### src/rtl/regfile_writeback.sv
// -----------------------------------------------------------------------------
// regfile_writeback
//   Write-side front end for the register file. Merges the single-cycle ALU
//   result stream and a long-latency (load / mul-div) result stream into the
//   register file's single write port. Long-latency results are buffered in a
//   small FIFO. A per-register scoreboard tracks destinations that are still
//   awaiting a long-latency result.
//
// Ports
//   elk        clock, rising edge
//   nrst       synchronous, active-high reset
//   alu_*      ALU result (valid/addr/data); alu_stall asks upstream to idle
//   lu_*       long-latency result handshake (valid/ready/addr/data)
//   iss_*      long-latency issue; marks destination pending
//   pending    scoreboard, bit n = register n awaiting long-latency result
//   lq_count   queue occupancy
//   wr_*       registered register-file write port
//   proto_err  sticky: alu_valid observed while alu_stall was high
// -----------------------------------------------------------------------------
module regfile_writeback #(
    parameter int DATA_W     = 32,
    parameter int ADDR_W     = 5,
    parameter int LQ_DEPTH   = 2,
    parameter int STARVE_MAX = 4,
    localparam int NREG  = 2 ** ADDR_W,
    localparam int CNT_W = $clog2(LQ_DEPTH + 1),
    localparam int PTR_W = (LQ_DEPTH > 1) ? $clog2(LQ_DEPTH) : 1,
    localparam int ST_W  = $clog2(STARVE_MAX + 1)
) (
    input  logic              elk,
    input  logic              nrst,
    input  logic              alu_valid,
    input  logic [ADDR_W-1:0] alu_addr,
    input  logic [DATA_W-1:0] alu_data,
    output logic              alu_stall,
    input  logic              lu_valid,
    output logic              lu_ready,
    input  logic [ADDR_W-1:0] lu_addr,
    input  logic [DATA_W-1:0] lu_data,
    input  logic              iss_valid,
    input  logic [ADDR_W-1:0] iss_addr,
    output logic [NREG-1:0]   pending,
    output logic [CNT_W-1:0]  lq_count,
    output logic              wr_en,
    output logic [ADDR_W-1:0] wr_addr,
    output logic [DATA_W-1:0] wr_data,
    output logic              proto_err
);

    // Queue storage
    logic [ADDR_W-1:0] lq_addr_mem [LQ_DEPTH];
    logic [DATA_W-1:0] lq_data_mem [LQ_DEPTH];
    logic [PTR_W-1:0]  wr_ptr_reg, rd_ptr_reg;
    logic [CNT_W-1:0]  count_reg, count_next;

    logic [ST_W-1:0]   starve_reg, starve_next;
    logic [NREG-1:0]   pending_reg, pending_next;
    logic              wr_en_reg, wr_en_next;
    logic [ADDR_W-1:0] wr_addr_reg, wr_addr_next;
    logic [DATA_W-1:0] wr_data_reg, wr_data_next;
    logic              proto_err_reg;

    logic              not_empty, push, pop, alu_win;
    logic [ADDR_W-1:0] head_addr;
    logic [DATA_W-1:0] head_data;

    function automatic logic [PTR_W-1:0] ptr_inc(input logic [PTR_W-1:0] p);
        return (p == PTR_W'(LQ_DEPTH - 1)) ? '0 : p + PTR_W'(1);
    endfunction

    assign not_empty = (count_reg != '0);
    // Readiness comes from the registered count only, so a same-cycle pop
    // never makes room for a push into a full queue.
    assign lu_ready  = (count_reg < CNT_W'(LQ_DEPTH)) & ~nrst;
    assign alu_stall = (starve_reg == ST_W'(STARVE_MAX)) & not_empty & ~nrst;
    assign push      = lu_valid & lu_ready;
    assign alu_win   = alu_valid & ~alu_stall;
    assign pop       = not_empty & ~alu_win;
    assign head_addr = lq_addr_mem[rd_ptr_reg];
    assign head_data = lq_data_mem[rd_ptr_reg];

    // Write-port selection. Address 0 consumes the slot but never writes.
    always_comb begin
        wr_en_next   = 1'b0;
        wr_addr_next = wr_addr_reg;
        wr_data_next = wr_data_reg;
        if (alu_win) begin
            wr_en_next = (alu_addr != '0);
            if (alu_addr != '0) begin
                wr_addr_next = alu_addr;
                wr_data_next = alu_data;
            end
        end else if (pop) begin
            wr_en_next = (head_addr != '0);
            if (head_addr != '0) begin
                wr_addr_next = head_addr;
                wr_data_next = head_data;
            end
        end
    end

    always_comb begin
        count_next = count_reg;
        case ({push, pop})
            2'b10:   count_next = count_reg + CNT_W'(1);
            2'b01:   count_next = count_reg - CNT_W'(1);
            default: count_next = count_reg;
        endcase
    end

    // Starvation counter counts ALU wins while long-latency work waits.
    always_comb begin
        starve_next = starve_reg;
        if (pop || !not_empty)
            starve_next = '0;
        else if (alu_win && starve_reg != ST_W'(STARVE_MAX))
            starve_next = starve_reg + ST_W'(1);
    end

    // Scoreboard: issue set wins over pop clear; register 0 is never pending.
    generate
        for (genvar gi = 0; gi < NREG; gi++) begin : g_pend
            if (gi == 0) begin : g_zero
                assign pending_next[gi] = 1'b0;
            end else begin : g_reg
                assign pending_next[gi] =
                    (iss_valid && iss_addr == ADDR_W'(gi)) ||
                    (pending_reg[gi] && !(pop && head_addr == ADDR_W'(gi)));
            end
        end
    endgenerate

    always_ff @(posedge elk) begin
        if (push) begin
            lq_addr_mem[wr_ptr_reg] <= lu_addr;
            lq_data_mem[wr_ptr_reg] <= lu_data;
        end
    end

    always_ff @(posedge elk) begin
        if (nrst) begin
            wr_ptr_reg    <= '0;
            rd_ptr_reg    <= '0;
            count_reg     <= '0;
            starve_reg    <= '0;
            pending_reg   <= '0;
            wr_en_reg     <= 1'b0;
            wr_addr_reg   <= '0;
            wr_data_reg   <= '0;
            proto_err_reg <= 1'b0;
        end else begin
            if (push) wr_ptr_reg <= ptr_inc(wr_ptr_reg);
            if (pop)  rd_ptr_reg <= ptr_inc(rd_ptr_reg);
            count_reg     <= count_next;
            starve_reg    <= starve_next;
            pending_reg   <= pending_next;
            wr_en_reg     <= wr_en_next;
            wr_addr_reg   <= wr_addr_next;
            wr_data_reg   <= wr_data_next;
            if (alu_valid && alu_stall) proto_err_reg <= 1'b1;
        end
    end

    assign pending   = pending_reg;
    assign lq_count  = count_reg;
    assign wr_en     = wr_en_reg;
    assign wr_addr   = wr_addr_reg;
    assign wr_data   = wr_data_reg;
    assign proto_err = proto_err_reg;

endmodule

### config.mk
export PLATFORM = ihp-sg13g2
export DESIGN_NAME = regfile_writeback
export DESIGN_NICKNAME = d
export VERILOG_FILES = /design/src/rtl/regfile_writeback.sv
export SDC_FILE = /design/constraint.sdc
export NUM_CORES = 1
export LEC_CHECK = 0
export BUFFER_PORTS_ARGS = -buffer_cell sg13g2_buf_2
export CORE_AREA = 20 20 189 192
export CTS_CLUSTER_DIAMETER = 200
export CTS_CLUSTER_SIZE = 6
export DETAILED_ROUTE_END_ITERATION = 10
export DIE_AREA = 0 0 209 212
export PLACE_DENSITY = 0.75
export SETUP_SLACK_MARGIN = 0.5
export SYNTH_ARGS = -nofsm -noshare
export SYNTH_HDL_FRONTEND = slang
export SYNTH_SLANG_ARGS = --single-unit
### constraint.sdc
create_clock -name elk -period 1.25 [get_ports elk]
set_input_delay 0 -clock elk [delete_from_list [all_inputs] [get_ports elk]]
set_output_delay 0 -clock elk [all_outputs]
set_load 0.01 [all_outputs]
==> results of run 1 <==
==> worst min-delay path by stage <==
| stage | start | end | slack [ns] | cells past startpoint |
|---|---|---|---|---|
| after floorplan | lu_valid | lq_count[1]$_SDFFE_PP0P_ | 0.11 | 2 |
| after global placement | lu_data[29] | lq_data_mem[1][29]$_DFFE_PP_ | 0.20 | 2 |
| after detailed placement | lu_data[16] | lq_data_mem[1][16]$_DFFE_PP_ | 0.20 | 2 |
| after CTS | iss_addr[1] | pending[2]$_SDFF_PP0_ | -0.04 | 4 |
| after global routing | iss_addr[1] | pending[10]$_SDFF_PP0_ | -0.03 | 4 |
| final | iss_addr[1] | pending[10]$_SDFF_PP0_ | -0.01 | 4 |
==> cells in the mapped netlist, types with 8 or more instances <==
| cell | number |
|---|---|
| nor3_1 | 79 |
| a21oi_1 | 38 |
| a221oi_1 | 46 |
| nand2_1 | 32 |
| buf_2 | 8 |
| mux2_1 | 113 |
| dfrbpq_1 | 152 |
| nor2b_1 | 77 |
| inv_1 | 36 |
| buf_1 | 46 |
| nand2b_1 | 13 |
| a21o_1 | 34 |
| nor2_1 | 19 |
==> cell families after synthesis <==
| logic type | after synthesis | share of synthesized area |
|---|---|---|
| xor gates and xnor gates | 3 | 0.00312 |
| AOI/OAI and AO/OA | 123 | 0.107 |
| buffers and inverters | 99 | 0.0579 |
| DFF | 152 | 0.533 |
| other | 2 | 0.00104 |
| muxes | 113 | 0.147 |
| and+or+nand+nor | 240 | 0.152 |
==> what timing repair did <==
action | 4_1_cts | 5_1_grt
cloned | 0 | 0
setup endpoints to repair | 152 | 153
setup buffers | 21 | 3
hold endpoints to repair | 143 | 3
gates resized for setup | 83 | 24
pin swaps | 28 | 5
==> placed cells by master, fill, tap and decap left out, drive strengths merged <==
| master | count |
|---|---|
| a21o | 34 |
| a21oi | 38 |
| a221oi | 46 |
| and3 | 2 |
| and4 | 1 |
| buf | 355 |
| dfrbpq | 152 |
| dlygate4sd3 | 79 |
| inv | 45 |
| mux2 | 113 |
| nand2 | 32 |
| nand2b | 13 |
| nand3 | 7 |
| nand3b | 3 |
| nor2 | 21 |
| nor2b | 77 |
| nor3 | 79 |
| nor4 | 1 |
| o21ai | 5 |
| or2 | 2 |
| or3 | 1 |
| or4 | 1 |
| tiehi | 152 |
| tielo | 1 |
| xnor2 | 2 |
| xor2 | 1 |
==> worst register-to-register path: cells and delay by family, from the launching register on <==
kind | cells | stage delay, ns
buf+inv | 4 | 0.42
simple gates | 3 | 0.36
compound gates | 1 | 0.21
flops | 1 | 0.18
mux | 1 | 0.16
==> through the flow <==
stage,hold WS [ns],TNS (ns)
floorplan,0.114,-0.432
global placement,0.200,-2.61
detailed placement,0.201,-4.52
CTS,-0.0361,-3.77
global route,-0.0276,-15.01
finish,-0.0147,-10.26
==> layer usage <==
metal,track usage,vias to the layer above,part of all wire
Metal1,-,3621,-
Metal2,0.273,3224,0.56
Metal3,0.154,181,0.41
Metal4,0.000201,0,0.026
Metal5,0,-,0
==> report_power, final <==
group | switching [W] | internal [W] | total [W]
registers | 0.000298 | 0.00768 | 0.00798
clock network | 0.00173 | 0.00381 | 0.00554
logic | 0.000907 | 0.00133 | 0.00224
==> layout make-up <==
type / count / share of cell area
timing repair buffer: 385 / 0.242
tie: 153 / 0.0522
inverter: 37 / 0.0101
multi-input combinational: 479 / 0.272
sequential: 152 / 0.350
clock inverter: 8 / 0.00205
clock buffer: 49 / 0.0707
==> metrics, run 1 <==
CP dominant cell by count=buf_8; Core Area=28000 µm²; RSZ-0062 raised after global routing=true; mapped cell area=14000 µm²; FF-to-FF Start=starve_reg[1]$_SDFFE_PP0P_; TritonCTS Sinks=152; TritonCTS Buffers=49; Hold WS=-0.0147 ns; synthesized flop and latch total=152; DRT Wirelength=34.3 mm; Final Cycle Share=1.17; synthesized instance count=732; n_diodes=0; post-route antenna net violation count=0; reg2reg end=wr_data[19]$_SDFFE_PP0P_; Tot Pwr=0.0158 W; number of remaining DRC errors=0; max-fanout violation count=1; Req. time, crit path=1.50 ns; CTS clk-pin slew, worst paths=approximately 0.030 ns; die width=~210 µm; R2R depth=9; Slew headroom=0.888; starting density of the core=0.499; skew final=0.00623 ns; chip height=about 210 µm; largest area contributor in the netlist=dfrbpq_1; Tightest Pin Transition=0.280 ns; hold crit path type=in -> reg; Cell variety after synth=31; slowest stage delay, CP=between 0.2 and 0.25 ns; Vias per Instance=5.56; Final Core Density=0.759; Boundary Pins=159; first-pass GRT wire length=roughly 52 mm; Syn Area/Cell=between 15 and 20 µm²; final instance area=21300 µm²; placed inst area=17100 µm²; post-route insts no fill=1263; CTS tree=built; Setup crit start=starve_reg[1]$_SDFFE_PP0P_; Top FF cell, synth=dfrbpq_1; filler cell count=about 1100; Yosys top cell area share=0.533; First DRT Iteration DRCs=389; Ys Warns=1; First-pass DRT Iterations=5; Hold-fix buffers, CTS=79; min Tclk post-route=1.46 ns; vias in the first global route=7269; Stages on worst setup path=9; # setup viols final=70; FF+latch area=~7500 µm²; critical path's slowest cell=or4_1; clk buf depth=3; Multi-input gate area=between 5000 and 6000 µm²; crit-path max FO=8; Metal2 Wirelength=19.2 mm; CP endpoint=wr_data[19]$_SDFFE_PP0P_; status=finished with violations; fraction of final layout cells sized beyond drive strength 1=0.234; CP bufs+invs=4; clock root buffer=buf_8; WP data arrival=about 1.7 ns; Max rail drop VDD=10.1 mV; PwrDens=740 nW/µm²; # Max-Cap Violations=0; failing checks=hold timing, fanout limit, setup timing; DR WL/cell=around 27 µm; Largest register FFs=64; fmax=685 MHz; Clock Latency Late Sink=0.37 ns; Hold Vio Cnt, Final=3; Leak=about 640 nW; gpl congestion=0.560; via count=~7000; Seq/Total Area, Yosys=0.533; fin nets=1341; final setup margin=-0.209 ns; CP Class=reg -> reg; I/O Buffers=157; Metal3 wire length=14.2 mm; CP Capture Type=register; ranking of synthesized cells by area=dfrbpq_1 53%, mux2_1 15%, nor3_1 5.1%, nor2b_1 5.0%, a221oi_1 4.8%; GRT overflow=0; R2R Setup Slk=-0.21 ns; startpoint types=register; # Taps=0; Total GRT Usage=0.103; die area=44300 µm²; Pins Over Slew Limit=0; kind of cell adding the most delay to the critical path=buffers and inverters; WL Metal4=907 µm; initial antenna violation count=0; Area Overhead vs Synth=52.2%; largest net degree at the start of global routing=17; detailed placement HPWL=24.0 mm; H-tree Lvls=5; crit-path cells=nand2b_1, or4_1, buf_8, inv_8, nor2_2, a221oi_1, buf_8, buf_16, mux2_1; cell total after placement=1103; pre-CTS setup slack=-0.141 ns; number of cell rows=44
Note: power is estimated with default switching activity, not from simulation.
==> inputs of run 2 (changes only) <==
--- a/config.mk
+++ b/config.mk
@@ -16,3 +16,4 @@
 export SYNTH_ARGS = -nofsm -noshare
 export SYNTH_HDL_FRONTEND = slang
 export SYNTH_SLANG_ARGS = --single-unit
+export TNS_END_PERCENT = 50
==> run 2 against run 1 <==
  * The flow finishes with violations (fanout limit, setup timing)
  * Flip-flop and latch count is the same
  * Worst setup slack improved by 0.11 ns
  * Sequential share of layout area grew 0.81 points
  * Die area unchanged
  * Via count down 0.91%
  * Core utilization is 1.7 points lower
  * Count of clock-buffer cells in the layout grew 1
  * Design area down 2.3%
  * Non-clock buffer count decreased by 8
  * Final cell count decreased by 0.55%
  * Wire length about the same
  * Critical path type unchanged
  * Critical endpoint is now wr_data[16]$_SDFFE_PP0P_
  * Largest cell class unchanged
  * Highest routed layer is now Metal5
==> metrics, run 2 (same netlist as run 1, synthesis figures left out) <==
most frequent cells in the layout=178 x buf_2, 152 x tiehi, 149 x dfrbpq_1, 113 x mux2_1, 83 x dlygate4sd3_1; Area Overhead vs Synth=48.8%; slowest stage delay, CP=0.25 ns; GRT overflow=0; DRT Wirelength=34.3 mm; critical path's slowest cell=or4_1; I/O Buffers=157; via count=6962; final instance area=approximately 21000 µm²; status=finished with violations; first-pass GRT wire length=a little over 50 mm; R2R depth=9; fin nets=1333; chip height=212 µm; Pins Over Slew Limit=0; starting density of the core=0.499; First-pass DRT Iterations=5; First DRT Iteration DRCs=366; placed inst area=17000 µm²; Clock Latency Late Sink=0.37 ns; clk buf depth=3; detailed placement HPWL=23.5 mm; largest net degree at the start of global routing=17; crit-path max FO=8; # Taps=0; clock root buffer=buf_8; RSZ-0062 raised after global routing=true; crit-path cells=nand2b_1, or4_1, inv_4, buf_8, buf_8, buf_2, nor3_1, nor3_1, mux2_1; PwrDens=756 nW/µm²; kind of cell adding the most delay to the critical path=simple AND/OR/NAND/NOR gates; TritonCTS Buffers=about 50; skew final=0.00506 ns; commonest non-fill, non-tap cell in the layout=buf_2; hold crit path type=in -> reg; CTS clk-pin slew, worst paths=around 0.020 ns; TritonCTS Sinks=152; post-route insts no fill=1256; min Tclk post-route=1.35 ns; # setup viols final=69; fmax=739 MHz; Stages on worst setup path=9; Hold Vio Cnt, Final=0; pre-CTS setup slack=-0.142 ns; Tightest Pin Transition=0.293 ns; Core Area=28000 µm²; max-fanout violation count=1; Worst Hold Depth=4; die area=44300 µm²; fraction of final layout cells sized beyond drive strength 1=0.234; CP Capture Type=register; Slew headroom=0.883; Largest register FFs=64; Final Cycle Share=1.08; Max rail drop VDD=approximately 18 mV; gpl congestion=0.557; DR WL/cell=27.3 µm; final setup margin=-0.103 ns; CP Class=reg -> reg; Vias per Instance=5.54; CP bufs+invs=4; # Max-Cap Violations=0; post-route antenna net violation count=0; CTS tree=built; Boundary Pins=roughly 160; initial antenna violation count=0; Hold WS=0.0318 ns; Total GRT Usage=0.102; H-tree Lvls=5; number of remaining DRC errors=0; Req. time, crit path=1.51 ns; vias in the first global route=around 7300; die width=approximately 210 µm; failing checks=fanout limit, setup timing; Leak=651 nW; cell total after placement=1099; startpoint types=register; WP data arrival=1.61 ns; n_diodes=0; number of cell rows=44
-- run 2: what timing repair did --
action	4_1_cts	5_1_grt
hold buffers	83	0
gates resized for setup	35	64
endpoints found under the setup margin	152	156
setup buffers	9	7
endpoints found under the hold margin	142	0
pin swaps	9	24
-- run 2: per-layer routing --
metal	GRT usage	wire length, µm	vias up
Metal1	-	-	3590
Metal2	0.264	18900	3169
Metal3	0.156	14300	199
Metal4	0.000907	1130	4
Metal5	0	24	-
-- run 2: worst register-to-register path, delay by kind of cell (launching register included) --
kind	cells	stage delay, ns
mux	1	0.14
simple gates	4	0.59
flops	1	0.17
buf+inv	4	0.34
-- run 2: layout make-up --
type	instances	area, µm²
multi-input cells	479	5810
repair buffers	377	4660
fillers	1131	7230
tie cells	153	1110
clock buffers	50	1510
flip-flops and latches	152	7450
clock inverters	8	43.5
inverters	37	207
-- run 2: where the power goes --
part           internal, W  switching, W
logic              0.00129      0.000908
clock network      0.00382       0.00172
registers          0.00768      0.000295
total               0.0128       0.00292
-- run 2: worst paths after layout --
| kind | start | to | slack, ns |
|---|---|---|---|
| hold / removal | alu_data[0] | wr_data[0]$_SDFFE_PP0P_ | 0.03 |
| setup reg to reg | starve_reg[1]$_SDFFE_PP0P_ | wr_data[16]$_SDFFE_PP0P_ | -0.10 |
| setup / recovery | starve_reg[1]$_SDFFE_PP0P_ | wr_data[16]$_SDFFE_PP0P_ | -0.10 |
| hold reg to reg | proto_err$_SDFFE_PP0P_ | proto_err$_SDFFE_PP0P_ | 0.28 |
-- run 2: stage by stage --
step | util | total power [W] | setup TNS, ns
after floorplan | - | 0.00919 | -0.432
after global placement | 0.607 | 0.00982 | -2.94
after detailed placement | 0.607 | 0.00986 | -5.20
after CTS | 0.722 | 0.0156 | -3.42
after global routing | 0.742 | 0.0163 | -9.54
final | 0.742 | 0.0157 | -4.58
==> inputs of run 3 (changes only) <==
--- a/config.mk
+++ b/config.mk
@@ -7,6 +7,7 @@
 export LEC_CHECK = 0
 export BUFFER_PORTS_ARGS = -buffer_cell sg13g2_buf_2
 export CORE_AREA = 20 20 189 192
+export CTS_BUF_LIST = sg13g2_buf_8 sg13g2_buf_16
 export CTS_CLUSTER_DIAMETER = 200
 export CTS_CLUSTER_SIZE = 6
 export DETAILED_ROUTE_END_ITERATION = 10
==> run 3 against run 2 <==
  * The run still ends with fanout limit, setup timing unresolved
  * Final cell count stayed put
  * Sequential share of layout area hardly changed
  * Non-clock buffer count stayed put
  * Design area is essentially flat
  * Count of clock-buffer cells in the layout decreased by 1
  * Worst hold slack barely moved
  * Clock skew is essentially flat
  * Global-route usage unchanged
  * Critical endpoint unchanged
  * Clock power is essentially flat
  * Core utilization about the same
  * Worst setup slack hardly changed
==> metrics, run 3 (same netlist as run 1, synthesis figures left out) <==
Vias per Instance=5.54; min Tclk post-route=1.35 ns; DR WL/cell=roughly 27 µm; GRT overflow=0; chip height=212 µm; final instance area=20800 µm²; number of cell rows=44; die area=44300 µm²; Multi-input gate area=5810 µm²; GR Util Metal2=0.264; Pins Over Slew Limit=0; initial antenna violation count=0; filler cell count=1130; fin nets=1333; Metal4 usage=0.000907; RSZ-0062 raised after global routing=true; final setup margin=-0.103 ns; most frequent cells in the layout=178 x buf_2, 152 x tiehi, 149 x dfrbpq_1, 113 x mux2_1, 83 x dlygate4sd3_1; Worst Hold Depth=4; starting density of the core=0.499; WL Metal4=around 1.1 mm; Slew headroom=0.883; Metal3 wire length=14.3 mm; largest net degree at the start of global routing=17; CP Capture Type=register; crit-path cells=nand2b_1, or4_1, inv_4, buf_8, buf_8, buf_2, nor3_1, nor3_1, mux2_1; slowest stage delay, CP=0.25 ns; Hold Vio Cnt, Final=0; crit-path max FO=8; PwrDens=756 nW/µm²; GR Util Metal3=0.156; FF+latch area=7450 µm²; vias in the first global route=7299; TritonCTS Sinks=between 150 and 200; n_diodes=0; WP data arrival=~1.6 ns; CP Class=reg -> reg; post-route antenna net violation count=0; Area Overhead vs Synth=48.8%; Core Area=28000 µm²; R2R depth=9; First DRT Iteration DRCs=366; status=finished with violations; Tot Pwr=roughly 0.016 W; TritonCTS Buffers=49; placed inst area=approximately 17000 µm²; H-tree Lvls=5; gpl congestion=0.557; # Taps=0; # Max-Cap Violations=0; I/O Buffers=157; detailed placement HPWL=23.5 mm; hold crit path type=in -> reg; commonest non-fill, non-tap cell in the layout=buf_2; Total GRT Usage=0.102; first-pass GRT wire length=between 50 and 60 mm; Final Cycle Share=1.08; via count=6959; failing checks=fanout limit, setup timing; Largest register FFs=between 60 and 70; fmax=739 MHz; max-fanout violation count=1; # setup viols final=between 60 and 70; Boundary Pins=159; CTS clk-pin slew, worst paths=~0.02 ns; clock root buffer=buf_8; Clock Latency Late Sink=0.37 ns; Req. time, crit path=approximately 1.5 ns; clk buf depth=3; First-pass DRT Iterations=5; critical path's slowest cell=or4_1; startpoint types=register; die width=209 µm; DRT Wirelength=34.3 mm; number of remaining DRC errors=0; Leak=651 nW; Tightest Pin Transition=0.293 ns; Metal2 Wirelength=18.9 mm; Max rail drop VDD=18.2 mV; CTS tree=built; fraction of final layout cells sized beyond drive strength 1=0.234; GRT busiest layer=Metal2; skew final=0.00507 ns
run 3: cell types whose count changed in the layout (fill, tap and decap cells not counted):
| cell | previous run | this run |
|---|---|---|
| buf_1 | 76 | 75 |
| inv_1 | 44 | 45 |
run 3: routing by layer:
layer	up-vias	share of wire
Metal4	2	0.033
Metal1	3590	-
Metal2	3168	0.55
Metal5	-	0.00032
Metal3	199	0.42
run 3: through the flow:
| stage | hold WS [ns] | setup WS, ns | TNS (ns) | cells | util |
|---|---|---|---|---|---|
| global route | 0.0112 | -0.186 | -9.54 | 1256 | 0.742 |
| floorplan | 0.114 | -0.0230 | -0.432 | 883 | - |
| finish | 0.0319 | -0.103 | -4.55 | 1256 | 0.742 |
| global placement | 0.200 | -0.0849 | -2.94 | 1099 | 0.607 |
| detailed placement | 0.202 | -0.142 | -5.20 | 1099 | 0.607 |
| CTS | -0.00994 | -0.0865 | -3.42 | 1249 | 0.722 |
run 3: final timing paths:
path / slack, ns / startpoint / endpoint
setup / recovery: -0.10 / starve_reg[1]$_SDFFE_PP0P_ / wr_data[16]$_SDFFE_PP0P_
hold / removal: 0.03 / alu_data[0] / wr_data[0]$_SDFFE_PP0P_
setup reg to reg: -0.10 / starve_reg[1]$_SDFFE_PP0P_ / wr_data[16]$_SDFFE_PP0P_
hold reg to reg: 0.28 / proto_err$_SDFFE_PP0P_ / proto_err$_SDFFE_PP0P_
run 3: layout make-up:
type,instances,area share
flip-flops and latches,152,0.358
multi-input cells,479,0.279
repair buffers,377,0.224
clock buffers,49,0.0723
tie cells,153,0.0534
inverters,37,0.00995
clock inverters,9,0.00236
run 3: worst max-delay path, delay by kind of cell, from the launching register on:
kind | cells | cell delay (ns)
simple gates | 4 | 0.59
buf+inv | 4 | 0.34
flops | 1 | 0.17
mux | 1 | 0.14
run 3: where the power goes:
part / switching, W / internal (W) / total (W)
Sequential: 0.000295 / 0.00768 / 0.00797
Combinational: 0.000907 / 0.00129 / 0.00220
Clock: 0.00172 / 0.00381 / 0.00554
run 3: repair_timing:
action / 4_1_cts / 5_1_grt
gates resized for setup: 35 / 64
setup endpoints to repair: 152 / 156
pin swaps: 9 / 24
setup buffers: 9 / 7
hold endpoints to repair: 142 / 0
hold buffers: 83 / 0
